<file path="config.mk">
export PLATFORM = asap7
export DESIGN_NAME = exe_unit_mc_flat
export DESIGN_NICKNAME = d
export VERILOG_FILES = /design/src/rtl/exe_unit_mc_if.sv /design/src/rtl/exe_unit_mc.sv /design/src/flat_wrapper.sv
export SDC_FILE = /design/constraint.sdc
export NUM_CORES = 2
export LEC_CHECK = 0
export ABC_AREA = 1
export BUFFER_PORTS_ARGS = -buffer_cell BUFx2_ASAP7_75t_R
export CAP_MARGIN = 5
export CORE_MARGIN = 2.5
export CORE_UTILIZATION = 40
export CORNER = BC
export DETAILED_ROUTE_END_ITERATION = 16
export GPL_TIMING_DRIVEN = 0
export PLACE_DENSITY = 0.61
export SETUP_SLACK_MARGIN = 50.0
export SYNTH_ARGS = -nofsm -noshare
export SYNTH_HDL_FRONTEND = slang
export SYNTH_SLANG_ARGS = --single-unit
</file>
<file path="constraint.sdc">
# times in ps, capacitances in fF
create_clock -name clk -period 850 [get_ports clk]
set_clock_uncertainty 15 [all_clocks]
set_input_delay 85 -clock clk [delete_from_list [all_inputs] [get_ports clk]]
set_output_delay 85 -clock clk [all_outputs]
set_load 2 [all_outputs]
</file>
<file path="src/rtl/exe_unit_mc_if.sv">
// exe_unit_mc_if: decode-side request, flush and result-side handshake bundle for the execute stage.
// master = decode/writeback side, slave = execute stage.
interface exe_unit_mc_if #(
  parameter int XLEN = 32
);
  logic            flush;
  logic            in_valid;
  logic            in_ready;
  logic [4:0]      optype;
  logic [XLEN-1:0] pc;
  logic [XLEN-1:0] data1;
  logic [XLEN-1:0] data2;
  logic [XLEN-1:0] immediate;
  logic [XLEN-1:0] offset;
  logic            out_valid;
  logic            out_ready;
  logic [XLEN-1:0] result;
  logic            write_reg;
  logic            load_en;
  logic            store_en;
  logic [XLEN-1:0] store_data;
  logic            branch_taken;
  logic [XLEN-1:0] target;
  logic            illegal;

  modport slave (
    input  flush, in_valid, optype, pc, data1, data2, immediate, offset, out_ready,
    output in_ready, out_valid, result, write_reg, load_en, store_en, store_data,
           branch_taken, target, illegal
  );

  modport master (
    output flush, in_valid, optype, pc, data1, data2, immediate, offset, out_ready,
    input  in_ready, out_valid, result, write_reg, load_en, store_en, store_data,
           branch_taken, target, illegal
  );
endinterface

</file>
<file path="src/rtl/exe_unit_mc.sv">
// exe_unit_mc: multi-cycle execute stage with registered, handshaked outputs and shift-add MUL/MULH.
// Define EXU_DIV_EN to add signed DIV/REM through a restoring divider.

`ifndef I_ADD
`define I_ADD   5'd0
`define I_ADDI  5'd1
`define I_SUB   5'd2
`define I_AND   5'd3
`define I_OR    5'd4
`define I_XOR   5'd5
`define I_LUI   5'd6
`define I_AUIPC 5'd7
`define I_LW    5'd8
`define I_SW    5'd9
`define I_JAL   5'd10
`define I_BEQ   5'd11
`define I_BNE   5'd12
`define I_BLT   5'd13
`define I_BGE   5'd14
`define I_MUL   5'd15
`define I_MULH  5'd16
`define I_DIV   5'd17
`define I_REM   5'd18
`endif

// state   | meaning
// ST_IDLE | accepting ops; single-cycle ops load outputs at the accept edge
// ST_MUL  | shift-add multiply, MUL_BITS multiplier bits per cycle
// ST_DIV  | restoring divide, one quotient bit per cycle
// ST_FIX  | sign-correct the magnitude result and load the output registers
module exe_unit_mc #(
  parameter int XLEN     = 32,
  parameter int MUL_BITS = 2
) (
  input logic          clk,
  input logic          rst,
  exe_unit_mc_if.slave bus
);
  localparam int MUL_STEPS = XLEN / MUL_BITS;
  localparam int CW        = $clog2(XLEN);

  typedef enum logic [1:0] {ST_IDLE, ST_MUL, ST_DIV, ST_FIX} state_t;
  state_t state, state_nxt;

  logic            vld, wr, ld, st, taken, ill;
  logic [XLEN-1:0] res, sdata, tgt;

  logic [CW-1:0]     cnt;
  logic [2*XLEN-1:0] acc, mcand, pp, prod;
  logic [XLEN-1:0]   mplier, abs1, abs2, fix_res;
  logic              neg, sel_hi;

  logic            accept, in_rdy, ld_single, ld_fix, is_mul_op;
  logic [XLEN-1:0] s_result, s_target;
  logic            s_wr, s_ld, s_st, s_br, s_ill, s_mc;

`ifdef EXU_DIV_EN
  logic            is_div_op, is_div, div_zero;
  logic [XLEN:0]   div_sh, div_diff;
  logic [2*XLEN-1:0] div_step;
  logic [XLEN-1:0] div_val;
`endif

  always_comb begin
    s_result  = '0;
    s_target  = '0;
    s_wr      = 1'b0;
    s_ld      = 1'b0;
    s_st      = 1'b0;
    s_br      = 1'b0;
    s_ill     = 1'b0;
    s_mc      = 1'b0;
    is_mul_op = 1'b0;
`ifdef EXU_DIV_EN
    is_div_op = 1'b0;
`endif
    case (bus.optype)
      `I_ADD:   begin s_result = bus.data1 + bus.data2;     s_wr = 1'b1; end
      `I_ADDI:  begin s_result = bus.data1 + bus.immediate; s_wr = 1'b1; end
      `I_SUB:   begin s_result = bus.data1 - bus.data2;     s_wr = 1'b1; end
      `I_AND:   begin s_result = bus.data1 & bus.data2;     s_wr = 1'b1; end
      `I_OR:    begin s_result = bus.data1 | bus.data2;     s_wr = 1'b1; end
      `I_XOR:   begin s_result = bus.data1 ^ bus.data2;     s_wr = 1'b1; end
      `I_LUI:   begin s_result = bus.immediate;             s_wr = 1'b1; end
      `I_AUIPC: begin s_result = bus.pc + bus.immediate;    s_wr = 1'b1; end
      `I_LW:    begin s_result = bus.data1 + bus.offset; s_wr = 1'b1; s_ld = 1'b1; end
      `I_SW:    begin s_result = bus.data1 + bus.offset; s_st = 1'b1; end
      `I_JAL: begin
        s_result = bus.pc + XLEN'(4);
        s_target = bus.pc + bus.offset;
        s_wr     = 1'b1;
        s_br     = 1'b1;
      end
      `I_BEQ: begin s_target = bus.pc + bus.offset; s_br = (bus.data1 == bus.data2); end
      `I_BNE: begin s_target = bus.pc + bus.offset; s_br = (bus.data1 != bus.data2); end
      `I_BLT: begin s_target = bus.pc + bus.offset; s_br = ($signed(bus.data1) <  $signed(bus.data2)); end
      `I_BGE: begin s_target = bus.pc + bus.offset; s_br = ($signed(bus.data1) >= $signed(bus.data2)); end
      `I_MUL, `I_MULH: begin is_mul_op = 1'b1; s_mc = 1'b1; end
`ifdef EXU_DIV_EN
      `I_DIV, `I_REM:  begin is_div_op = 1'b1; s_mc = 1'b1; end
`endif
      default: s_ill = 1'b1;
    endcase
  end

  assign abs1 = bus.data1[XLEN-1] ? -bus.data1 : bus.data1;
  assign abs2 = bus.data2[XLEN-1] ? -bus.data2 : bus.data2;

  always_ff @(posedge clk) begin
    if (rst || bus.flush) state <= ST_IDLE;
    else                  state <= state_nxt;
  end

  always_comb begin
    state_nxt = state;
    case (state)
      ST_IDLE: begin
        if (accept && is_mul_op) state_nxt = ST_MUL;
`ifdef EXU_DIV_EN
        if (accept && is_div_op) state_nxt = ST_DIV;
`endif
      end
      ST_MUL, ST_DIV: if (cnt == '0) state_nxt = ST_FIX;
      ST_FIX:         if (ld_fix) state_nxt = ST_IDLE;
      default:        state_nxt = ST_IDLE;
    endcase
  end

  always_comb begin
    in_rdy = (state == ST_IDLE) && (!vld || bus.out_ready) && !rst && !bus.flush;
    ld_fix = (state == ST_FIX) && (!vld || bus.out_ready);
  end

  assign accept    = bus.in_valid && in_rdy;
  assign ld_single = accept && !s_mc;

  always_comb begin
    pp = '0;
    for (int b = 0; b < MUL_BITS; b++)
      if (mplier[b]) pp = pp + (mcand << b);
  end

`ifdef EXU_DIV_EN
  // acc holds {remainder, dividend/quotient}; quotient bits shift in from the right
  always_comb begin
    div_sh   = {acc[2*XLEN-1:XLEN], acc[XLEN-1]};
    div_diff = div_sh - {1'b0, mcand[XLEN-1:0]};
    if (div_diff[XLEN]) div_step = {div_sh[XLEN-1:0], acc[XLEN-2:0], 1'b0};
    else                div_step = {div_diff[XLEN-1:0], acc[XLEN-2:0], 1'b1};
  end
`endif

  always_comb begin
    prod    = neg ? -acc : acc;
    fix_res = sel_hi ? prod[2*XLEN-1:XLEN] : prod[XLEN-1:0];
`ifdef EXU_DIV_EN
    div_val = sel_hi ? acc[2*XLEN-1:XLEN] : acc[XLEN-1:0];
    if (is_div) fix_res = (div_zero && !sel_hi) ? '1 : (neg ? -div_val : div_val);
`endif
  end

  always_ff @(posedge clk) begin
    if (rst || bus.flush) begin
      acc    <= '0;
      mcand  <= '0;
      mplier <= '0;
      cnt    <= '0;
      neg    <= 1'b0;
      sel_hi <= 1'b0;
`ifdef EXU_DIV_EN
      is_div   <= 1'b0;
      div_zero <= 1'b0;
`endif
    end else if (accept && is_mul_op) begin
      acc    <= '0;
      mcand  <= {{XLEN{1'b0}}, abs1};
      mplier <= abs2;
      neg    <= bus.data1[XLEN-1] ^ bus.data2[XLEN-1];
      sel_hi <= (bus.optype == `I_MULH);
      cnt    <= CW'(MUL_STEPS - 1);
`ifdef EXU_DIV_EN
      is_div <= 1'b0;
    end else if (accept && is_div_op) begin
      acc      <= {{XLEN{1'b0}}, abs1};
      mcand    <= {{XLEN{1'b0}}, abs2};
      sel_hi   <= (bus.optype == `I_REM);
      // remainder takes the dividend's sign, quotient the xor of both
      neg      <= (bus.optype == `I_REM) ? bus.data1[XLEN-1]
                                         : (bus.data1[XLEN-1] ^ bus.data2[XLEN-1]);
      div_zero <= (bus.data2 == '0);
      is_div   <= 1'b1;
      cnt      <= CW'(XLEN - 1);
    end else if (state == ST_DIV) begin
      acc <= div_step;
      cnt <= cnt - 1'b1;
`endif
    end else if (state == ST_MUL) begin
      acc    <= acc + pp;
      mcand  <= mcand << MUL_BITS;
      mplier <= mplier >> MUL_BITS;
      cnt    <= cnt - 1'b1;
    end
  end

  always_ff @(posedge clk) begin
    if (rst || bus.flush) begin
      vld   <= 1'b0;
      res   <= '0;
      wr    <= 1'b0;
      ld    <= 1'b0;
      st    <= 1'b0;
      sdata <= '0;
      taken <= 1'b0;
      tgt   <= '0;
      ill   <= 1'b0;
    end else if (ld_single) begin
      vld   <= 1'b1;
      res   <= s_result;
      wr    <= s_wr;
      ld    <= s_ld;
      st    <= s_st;
      sdata <= bus.data2;
      taken <= s_br;
      tgt   <= s_target;
      ill   <= s_ill;
    end else if (ld_fix) begin
      vld   <= 1'b1;
      res   <= fix_res;
      wr    <= 1'b1;
      ld    <= 1'b0;
      st    <= 1'b0;
      taken <= 1'b0;
      tgt   <= '0;
      ill   <= 1'b0;
    end else begin
      if (vld && bus.out_ready) vld <= 1'b0;
      if (accept) sdata <= bus.data2;
    end
  end

  assign bus.in_ready     = in_rdy;
  assign bus.out_valid    = vld;
  assign bus.result       = res;
  assign bus.write_reg    = wr;
  assign bus.load_en      = ld;
  assign bus.store_en     = st;
  assign bus.store_data   = sdata;
  assign bus.branch_taken = taken;
  assign bus.target       = tgt;
  assign bus.illegal      = ill;
endmodule

</file>
<file path="src/flat_wrapper.sv">
// flat-port wrapper written by rule: the top's interface ports become plain ports
module exe_unit_mc_flat 
#(
  parameter int XLEN     = 32,
  parameter int MUL_BITS = 2
)
  (clk, rst, bus_flush, bus_in_valid, bus_optype, bus_pc, bus_data1, bus_data2, bus_immediate, bus_offset, bus_out_ready, bus_in_ready, bus_out_valid, bus_result, bus_write_reg, bus_load_en, bus_store_en, bus_store_data, bus_branch_taken, bus_target, bus_illegal);
  exe_unit_mc_if #(.XLEN(XLEN)) bus_i ();
  input logic clk;
  input logic rst;
  input wire logic [$bits(bus_i.flush)-1:0] bus_flush;
  input wire logic [$bits(bus_i.in_valid)-1:0] bus_in_valid;
  input wire logic [$bits(bus_i.optype)-1:0] bus_optype;
  input wire logic [$bits(bus_i.pc)-1:0] bus_pc;
  input wire logic [$bits(bus_i.data1)-1:0] bus_data1;
  input wire logic [$bits(bus_i.data2)-1:0] bus_data2;
  input wire logic [$bits(bus_i.immediate)-1:0] bus_immediate;
  input wire logic [$bits(bus_i.offset)-1:0] bus_offset;
  input wire logic [$bits(bus_i.out_ready)-1:0] bus_out_ready;
  output wire logic [$bits(bus_i.in_ready)-1:0] bus_in_ready;
  output wire logic [$bits(bus_i.out_valid)-1:0] bus_out_valid;
  output wire logic [$bits(bus_i.result)-1:0] bus_result;
  output wire logic [$bits(bus_i.write_reg)-1:0] bus_write_reg;
  output wire logic [$bits(bus_i.load_en)-1:0] bus_load_en;
  output wire logic [$bits(bus_i.store_en)-1:0] bus_store_en;
  output wire logic [$bits(bus_i.store_data)-1:0] bus_store_data;
  output wire logic [$bits(bus_i.branch_taken)-1:0] bus_branch_taken;
  output wire logic [$bits(bus_i.target)-1:0] bus_target;
  output wire logic [$bits(bus_i.illegal)-1:0] bus_illegal;
  assign bus_i.flush = bus_flush;
  assign bus_i.in_valid = bus_in_valid;
  assign bus_i.optype = bus_optype;
  assign bus_i.pc = bus_pc;
  assign bus_i.data1 = bus_data1;
  assign bus_i.data2 = bus_data2;
  assign bus_i.immediate = bus_immediate;
  assign bus_i.offset = bus_offset;
  assign bus_i.out_ready = bus_out_ready;
  assign bus_in_ready = bus_i.in_ready;
  assign bus_out_valid = bus_i.out_valid;
  assign bus_result = bus_i.result;
  assign bus_write_reg = bus_i.write_reg;
  assign bus_load_en = bus_i.load_en;
  assign bus_store_en = bus_i.store_en;
  assign bus_store_data = bus_i.store_data;
  assign bus_branch_taken = bus_i.branch_taken;
  assign bus_target = bus_i.target;
  assign bus_illegal = bus_i.illegal;
  exe_unit_mc #(.XLEN(XLEN), .MUL_BITS(MUL_BITS)) u_core (.clk(clk), .rst(rst), .bus(bus_i));
endmodule
</file>
; ---- Yosys cells after proc, flatten, opt, wreduce, memory -nomap -nowiden
; Index checks and enable logic that the tools add are counted.
[word_totals]
register_bits = 271
in_bits = 170
output_inout_bits = 103
elab_cells = 133
[op_classes]
addsub = 13
n_lt_le_gt_ge = 2
n_eq_ne = 25
muxes = 41
n_bitwise = 4
n_reduce_logical = 30
[ops]
columns = operator, count
row1 = $mux W32, 15
row2 = $pmux W32 S10, 1
row3 = $mux W64, 3
row4 = $add A32 B32 Y32, 5
row5 = $add A64 B64 Y64, 2
row6 = $neg A32 Y32, 2
row7 = $neg A64 Y64, 1
row8 = $eq A5 B4 Y1 const B, 8
row9 = $add A32 B3 Y32 const B, 1
row10 = $and A32 B32 Y32, 1
row11 = $eq A32 B32 Y1, 1
row12 = $ge A32 B32 Y1, 1
row13 = $lt A32 B32 Y1, 1
row14 = $ne A32 B32 Y1, 1
row15 = $or A32 B32 Y32, 1
row16 = $sub A32 B32 Y32, 1
row17 = $xor A32 B32 Y32, 1
row18 = $eq A5 B3 Y1 const B, 4
row19 = $reduce_or A17 Y1, 1
row20 = $mux W1, 15
row21 = $eq A5 B2 Y1 const B, 2
row22 = $logic_not A5 Y1, 2
row23 = $reduce_or A10 Y1, 1
row24 = $logic_and A1 B1 Y1, 8
row25 = 20 further kinds, 36

; ---- Logic depth before layout (Yosys ltp)
[logic_depth]
ltp_word = 9
depth_mapped = 26

; ---- Worst setup path before layout
; OpenSTA, ideal clock, no wires.
[synth_timing]
path_kind = reg2reg
from = register u_core.mplier[1]
to = register u_core.acc[53]
setup_ps = 11.0
arrival_time_ps = 461.3
t_required_ps = 824.0
slack_ps = 362.7
stages_incl_launch_ff = 26
path_buffers = 5
period_less_slack_ps = 487.3
cell_sequence = DFFHQNx1 > BUFx2 > BUFx2 > BUFx2 > BUFx2 > BUFx2 > NOR2x1 > XNOR2x2 > FAx1 > FAx1 > INVx1 > AOI21x1 > OAI21x1 > NAND2x1 > AOI21x1 > NAND2x1 > AOI21x1 > OAI21x1 > NOR2x1 > OAI21x1 > AOI21x1 > NAND2x1 > NAND2x2 > AND2x2 > OAI21x1 > AOI21x1
[synth_via]
elab_chain_len = 2
[synth_rtl]
columns = item, line_no
row1 = start: declaration, exe_unit_mc.sv:50  ; logic [XLEN-1:0] mplier, abs1, abs2, fix_res;
row2 = start signal: assignment, exe_unit_mc.sv:177  ; mplier <= abs2;
row3 = start signal: assignment, exe_unit_mc.sv:200  ; mplier <= mplier >> MUL_BITS;
row4 = $mux W64, exe_unit_mc.sv:140  ; if (mplier[b]) pp = pp + (mcand << b);
row5 = $add A64 B64 Y64, exe_unit_mc.sv:198  ; acc <= acc + pp;
row6 = end signal: assignment, exe_unit_mc.sv:198
row7 = end: declaration, exe_unit_mc.sv:49  ; logic [2*XLEN-1:0] acc, mcand, pp, prod;
; No other way between the ends.
; A chain may end at the register's enable or synchronous reset.

; ---- Worst setup path after layout
; Ends and elaborated chain as after synthesis.

==> report_table.html <==
<table>
<tr><th>Metric</th><th>Value</th></tr>
<tr><th colspan="2">Outcome</th></tr>
<tr><td>Status</td><td>complete, no violations</td></tr>
<tr><th colspan="2">Drt</th></tr>
<tr><td>Amount of wire on M3 after detailed routing</td><td>between 10,000 and 15,000 um</td></tr>
<tr><td>M4 wirelength from detailed routing</td><td>3176 um</td></tr>
<tr><td>Number of nets with antenna violations after routing</td><td>0</td></tr>
<tr><td>Via density</td><td>8.356</td></tr>
<tr><td>Detailed router's first-iteration violation count</td><td>929</td></tr>
<tr><td>Post-DR wirelength/cell</td><td>~3.5 um</td></tr>
<tr><td>Final wirelength</td><td>around 23,000 um</td></tr>
<tr><td>WL M2</td><td>between 7000 and 8000 um</td></tr>
<tr><td>Routed via count</td><td>55,361</td></tr>
<tr><td>Drt pass-1 iters</td><td>5</td></tr>
<tr><td>Residual DRC</td><td>0</td></tr>
<tr><th colspan="2">Clock tree</th></tr>
<tr><td>Cell at the root of the clock tree</td><td>BUFx8_ASAP7_75t_R</td></tr>
<tr><td>Insertion delay of the later-clocked pin in the worst-skew pair</td><td>79 ps</td></tr>
<tr><td>Max clock buf depth</td><td>3</td></tr>
<tr><td>H-tree levels</td><td>1</td></tr>
<tr><td>Number of post-CTS setup repair buffers</td><td>0</td></tr>
<tr><td>Clock sink count</td><td>271</td></tr>
<tr><td>CTS-repair resized insts</td><td>0</td></tr>
<tr><td>TritonCTS buffer count</td><td>20</td></tr>
<tr><td>Hold buffer count at cts</td><td>0</td></tr>
<tr><td>Clock tree from TritonCTS</td><td>done</td></tr>
<tr><td>Register clock-pin slew on the reported worst setup and hold paths</td><td>about 14 ps</td></tr>
<tr><th colspan="2">Pwr</th></tr>
<tr><td>Maximum ir drop on the vdd rail</td><td>about 0.0017 V</td></tr>
<tr><td>Pleak</td><td>around 480 nW</td></tr>
<tr><td>Power per unit of standard cell area</td><td>2207 mW/mm^2</td></tr>
<tr><th colspan="2">Run</th></tr>
<tr><td>Number of violations of the max-capacitance limit</td><td>0</td></tr>
<tr><th colspan="2">STA</th></tr>
<tr><td>Worst hold slack after final layout</td><td>17.03 ps</td></tr>
<tr><td>Sum of negative setup slack</td><td>0 ps</td></tr>
<tr><td>RSZ-0062 raised after global routing</td><td>no</td></tr>
<tr><td>Final slew viol count</td><td>0</td></tr>
<tr><td>Worst Tran Pin Value</td><td>102.2 ps</td></tr>
<tr><td>Minimum clock period after layout</td><td>a little under 600 ps</td></tr>
<tr><td>Final worst-path setup slack</td><td>271.0 ps</td></tr>
<tr><td>Number of failing hold endpoints at the final stage</td><td>0</td></tr>
<tr><td>Headroom to the max-slew limit</td><td>between 60 and 70%</td></tr>
<tr><td>Count of endpoints failing setup in the final report</td><td>0</td></tr>
<tr><td>Period utilisation layout</td><td>between 60% and 70%</td></tr>
<tr><td>Highest attainable clock frequency</td><td>1727 MHz</td></tr>
<tr><th colspan="2">Floorplanning</th></tr>
<tr><td>Initial cell density of the core</td><td>40.30%</td></tr>
<tr><td>Die Ht</td><td>44.65 um</td></tr>
<tr><td>Core region area</td><td>0.001560 sq mm</td></tr>
<tr><td>Floorplan die width</td><td>44.65 um</td></tr>
<tr><td>IO Count</td><td>273</td></tr>
<tr><td>Full die area</td><td>0.001993 sq mm</td></tr>
<tr><td>Number of rows in the core area</td><td>146</td></tr>
<tr><th colspan="2">Place</th></tr>
<tr><td>HPWL after detailed placement</td><td>19,490 um</td></tr>
<tr><td>Number of cells after detailed placement</td><td>between 6,000 and 7,000</td></tr>
<tr><td>Post-DP Area</td><td>654.8 sq um</td></tr>
<tr><td>I/O Buffers</td><td>211</td></tr>
<tr><td>Worst slack, placed</td><td>between 200 and 300 ps</td></tr>
<tr><td>RePlAce Congestion</td><td>a little under 0.7</td></tr>
<tr><th colspan="2">Layout</th></tr>
<tr><td>Most common cell after layout, fill and taps aside</td><td>INVx1_ASAP7_75t_R</td></tr>
<tr><td>FF+latch area</td><td>around 79 sq um</td></tr>
<tr><td>Highest-count cells in the layout ignoring fill and taps</td><td>864 x INVx1_ASAP7_75t_R, 667 x NOR2x1_ASAP7_75t_R, 570 x NAND2x1_ASAP7_75t_R</td></tr>
<tr><td>Number of antenna cells inserted</td><td>0</td></tr>
<tr><td>Layout filler cell count</td><td>8,565</td></tr>
<tr><td>Non-filler instance count after layout</td><td>between 6,000 and 7,000</td></tr>
<tr><td>Combined area of the multi-input logic cells</td><td>489.1 sq um</td></tr>
<tr><td>Layout overhead on the synthesized area</td><td>5.461%</td></tr>
<tr><td>Final cell area excluding filler cells</td><td>663.1 sq um</td></tr>
<tr><td>Share of cells above drive strength 1</td><td>31.12%</td></tr>
<tr><td>Largest registers in the final layout</td><td>u_core.acc (64), u_core.mcand (64)</td></tr>
<tr><td>Net total in the final layout</td><td>6,428</td></tr>
<tr><th colspan="2">Logic synthesis</th></tr>
<tr><td>Cell Area, Synth</td><td>628.7 sq um</td></tr>
<tr><td>Per-instance average area after synthesis</td><td>0.1045 sq um</td></tr>
<tr><td>Adder-cell share of the synthesized area</td><td>0.7815%</td></tr>
<tr><td>Synthesis-stage register bit count</td><td>271</td></tr>
<tr><td>Synthesized-area fraction occupied by and/or/nand/nor cells</td><td>31.40%</td></tr>
<tr><td>Post-synthesis sequential area ratio</td><td>approximately an eighth</td></tr>
<tr><td>Number of distinct library cells after synthesis</td><td>45</td></tr>
<tr><td>Cells after Synth</td><td>approximately 6,000</td></tr>
<tr><td>Compound-Gate Fraction of Synth Area</td><td>34.34%</td></tr>
<tr><td>Dominant combinational cell family by area after synthesis</td><td>compound AO/OA/AOI/OAI gates</td></tr>
<tr><td>Synthesized netlist net count</td><td>between 6,000 and 7,000</td></tr>
<tr><td>Xor-xnor portion of the synthesized cell area</td><td>11.27%</td></tr>
<tr><td>Warnings from Yosys</td><td>1</td></tr>
<tr><td>Synth Flop Type</td><td>DFFHQNx1_ASAP7_75t_R</td></tr>
<tr><td>FFs w/ async S/R, synth</td><td>0%</td></tr>
<tr><th colspan="2">Global route</th></tr>
<tr><td>Global-route wire length before repair</td><td>~31,000 um</td></tr>
<tr><td>Vias in the first global route</td><td>47,825</td></tr>
<tr><td>All-layer global routing usage</td><td>between 10% and 20%</td></tr>
<tr><td>Largest net degree at the start of global routing</td><td>20</td></tr>
<tr><td>Leftover overflow at the end of global routing</td><td>0</td></tr>
<tr><th colspan="2">Worst setup path</th></tr>
<tr><td>Critical Path Sink Type</td><td>register</td></tr>
<tr><td>Required time of the worst setup path</td><td>907 ps</td></tr>
<tr><td>Type of the worst setup path</td><td>register to register</td></tr>
<tr><td>Max Fanout on Critical Path</td><td>10</td></tr>
<tr><td>Kind of start point of the critical path</td><td>register</td></tr>
<tr><td>Arr. time, crit path</td><td>636 ps</td></tr>
<tr><th colspan="2">Min path</th></tr>
<tr><td>Class of the tightest hold or removal check</td><td>input port to register</td></tr>
</table>
routing by layer:
layer / vias up / share of wire, % / GRT usage [%]
M7: - / 0.083 / 0.05515
M2: 30517 / 33 / 27.67
M3: 4164 / 48 / 27.27
M1: 20124 / - / -
M5: 18 / 4.6 / 3.717
M6: 10 / 0.026 / 0
M4: 528 / 14 / 4.917
metrics by stage:
stage | power, W | utilization [%]
floorplan | 0.0009009 | -
global placement | 0.0009888 | 41.97
detailed placement | 0.0009908 | 41.97
CTS | 0.001459 | 42.50
global route | 0.001493 | 42.50
finish | 0.001463 | 42.50
worst max-delay path: stages (launching register included):
cell and delay, ps:
DFFHQNx1_ASAP7_75t_R 36, BUFx2_ASAP7_75t_R 22, BUFx2_ASAP7_75t_R 32, BUFx2_ASAP7_75t_R 36, BUFx2_ASAP7_75t_R 36, BUFx2_ASAP7_75t_R 41
NOR2x1_ASAP7_75t_R 14, XNOR2x2_ASAP7_75t_R 24, FAx1_ASAP7_75t_R 22, FAx1_ASAP7_75t_R 30, INVx1_ASAP7_75t_R 12, AOI21x1_ASAP7_75t_R 11
OAI21x1_ASAP7_75t_R 12, NAND2x1_ASAP7_75t_R 14, AOI21x1_ASAP7_75t_R 11, NAND2x1_ASAP7_75t_R 21, AOI21x1_ASAP7_75t_R 12, OAI21x1_ASAP7_75t_R 18
NOR2x1_ASAP7_75t_R 19, OAI21x1_ASAP7_75t_R 20, AOI21x1_ASAP7_75t_R 15, NAND2x1_ASAP7_75t_R 16, NAND2x2_ASAP7_75t_R 15, AND2x2_ASAP7_75t_R 22
OAI21x1_ASAP7_75t_R 10, AOI21x1_ASAP7_75t_R 9
power by group:
group	internal (W)	total, W	switching [W]
registers	0.000487	0.000490	0.00000277
logic	0.000214	0.000493	0.000278
clock network	0.000270	0.000481	0.000212
cell usage after synthesis (28+ instances only):
cell type | n | area share [%]
NOR2x1_ASAP7_75t_R | 667 | 9.3
AO21x1_ASAP7_75t_R | 508 | 7.1
DFFHQNx1_ASAP7_75t_R | 271 | 13
OA211x2_ASAP7_75t_R | 34 | 0.63
XOR2x2_ASAP7_75t_R | 398 | 10
AOI21x1_ASAP7_75t_R | 524 | 9.7
OAI21x1_ASAP7_75t_R | 406 | 7.5
NAND3x1_ASAP7_75t_R | 65 | 1.7
AND2x2_ASAP7_75t_R | 414 | 5.8
INVx1_ASAP7_75t_R | 864 | 6.0
AND4x1_ASAP7_75t_R | 51 | 0.83
OA21x2_ASAP7_75t_R | 384 | 6.2
NOR3x1_ASAP7_75t_R | 29 | 0.74
XNOR2x2_ASAP7_75t_R | 36 | 0.92
AO32x1_ASAP7_75t_R | 59 | 1.1
NAND2x2_ASAP7_75t_R | 28 | 0.65
NOR2x2_ASAP7_75t_R | 39 | 0.90
BUFx2_ASAP7_75t_R | 276 | 3.2
OR2x2_ASAP7_75t_R | 39 | 0.54
AND3x1_ASAP7_75t_R | 124 | 1.7
NAND2x1_ASAP7_75t_R | 570 | 7.9
AND5x1_ASAP7_75t_R | 28 | 0.52
path summary, 6_finish.rpt:
path	startpoint	endpoint	slack, ps	cells after the start
setup / recovery	u_core.mplier[1]$_SDFFE_PP0P_	u_core.acc[53]$_SDFFE_PP0P_	271	25
hold reg to reg	u_core.bus.result[14]$_SDFFE_PP0P_	u_core.bus.result[14]$_SDFFE_PP0P_	31	2
setup reg to reg	u_core.mplier[1]$_SDFFE_PP0P_	u_core.acc[53]$_SDFFE_PP0P_	271	25
hold / removal	bus_data2[29]	u_core.bus.store_data[29]$_SDFFE_PP0P_	17	2
final cells by class:
type                    count  share of cell area, %
plain buffers             287                  3.300
inverters                 880                  5.842
repair buffers            211                  2.320
well taps                 366                  1.610
flip-flops and latches    271                  11.92
clock buffers              29                  1.223
clock inverters             2                0.02639
multi-input cells        4579                  73.76
kinds of logic (layout without fill, tap and decap cells):
logic type	count (synthesis)	in the layout
AOI/OAI and AO/OA	1998	1998
xor gates and xnor gates	441	441
adders and majority gates	33	33
buffers and inverters	1167	1409
DFF	271	271
and+or+nand+nor	2107	2107
No activity file was read; power rests on OpenSTA's default activity.
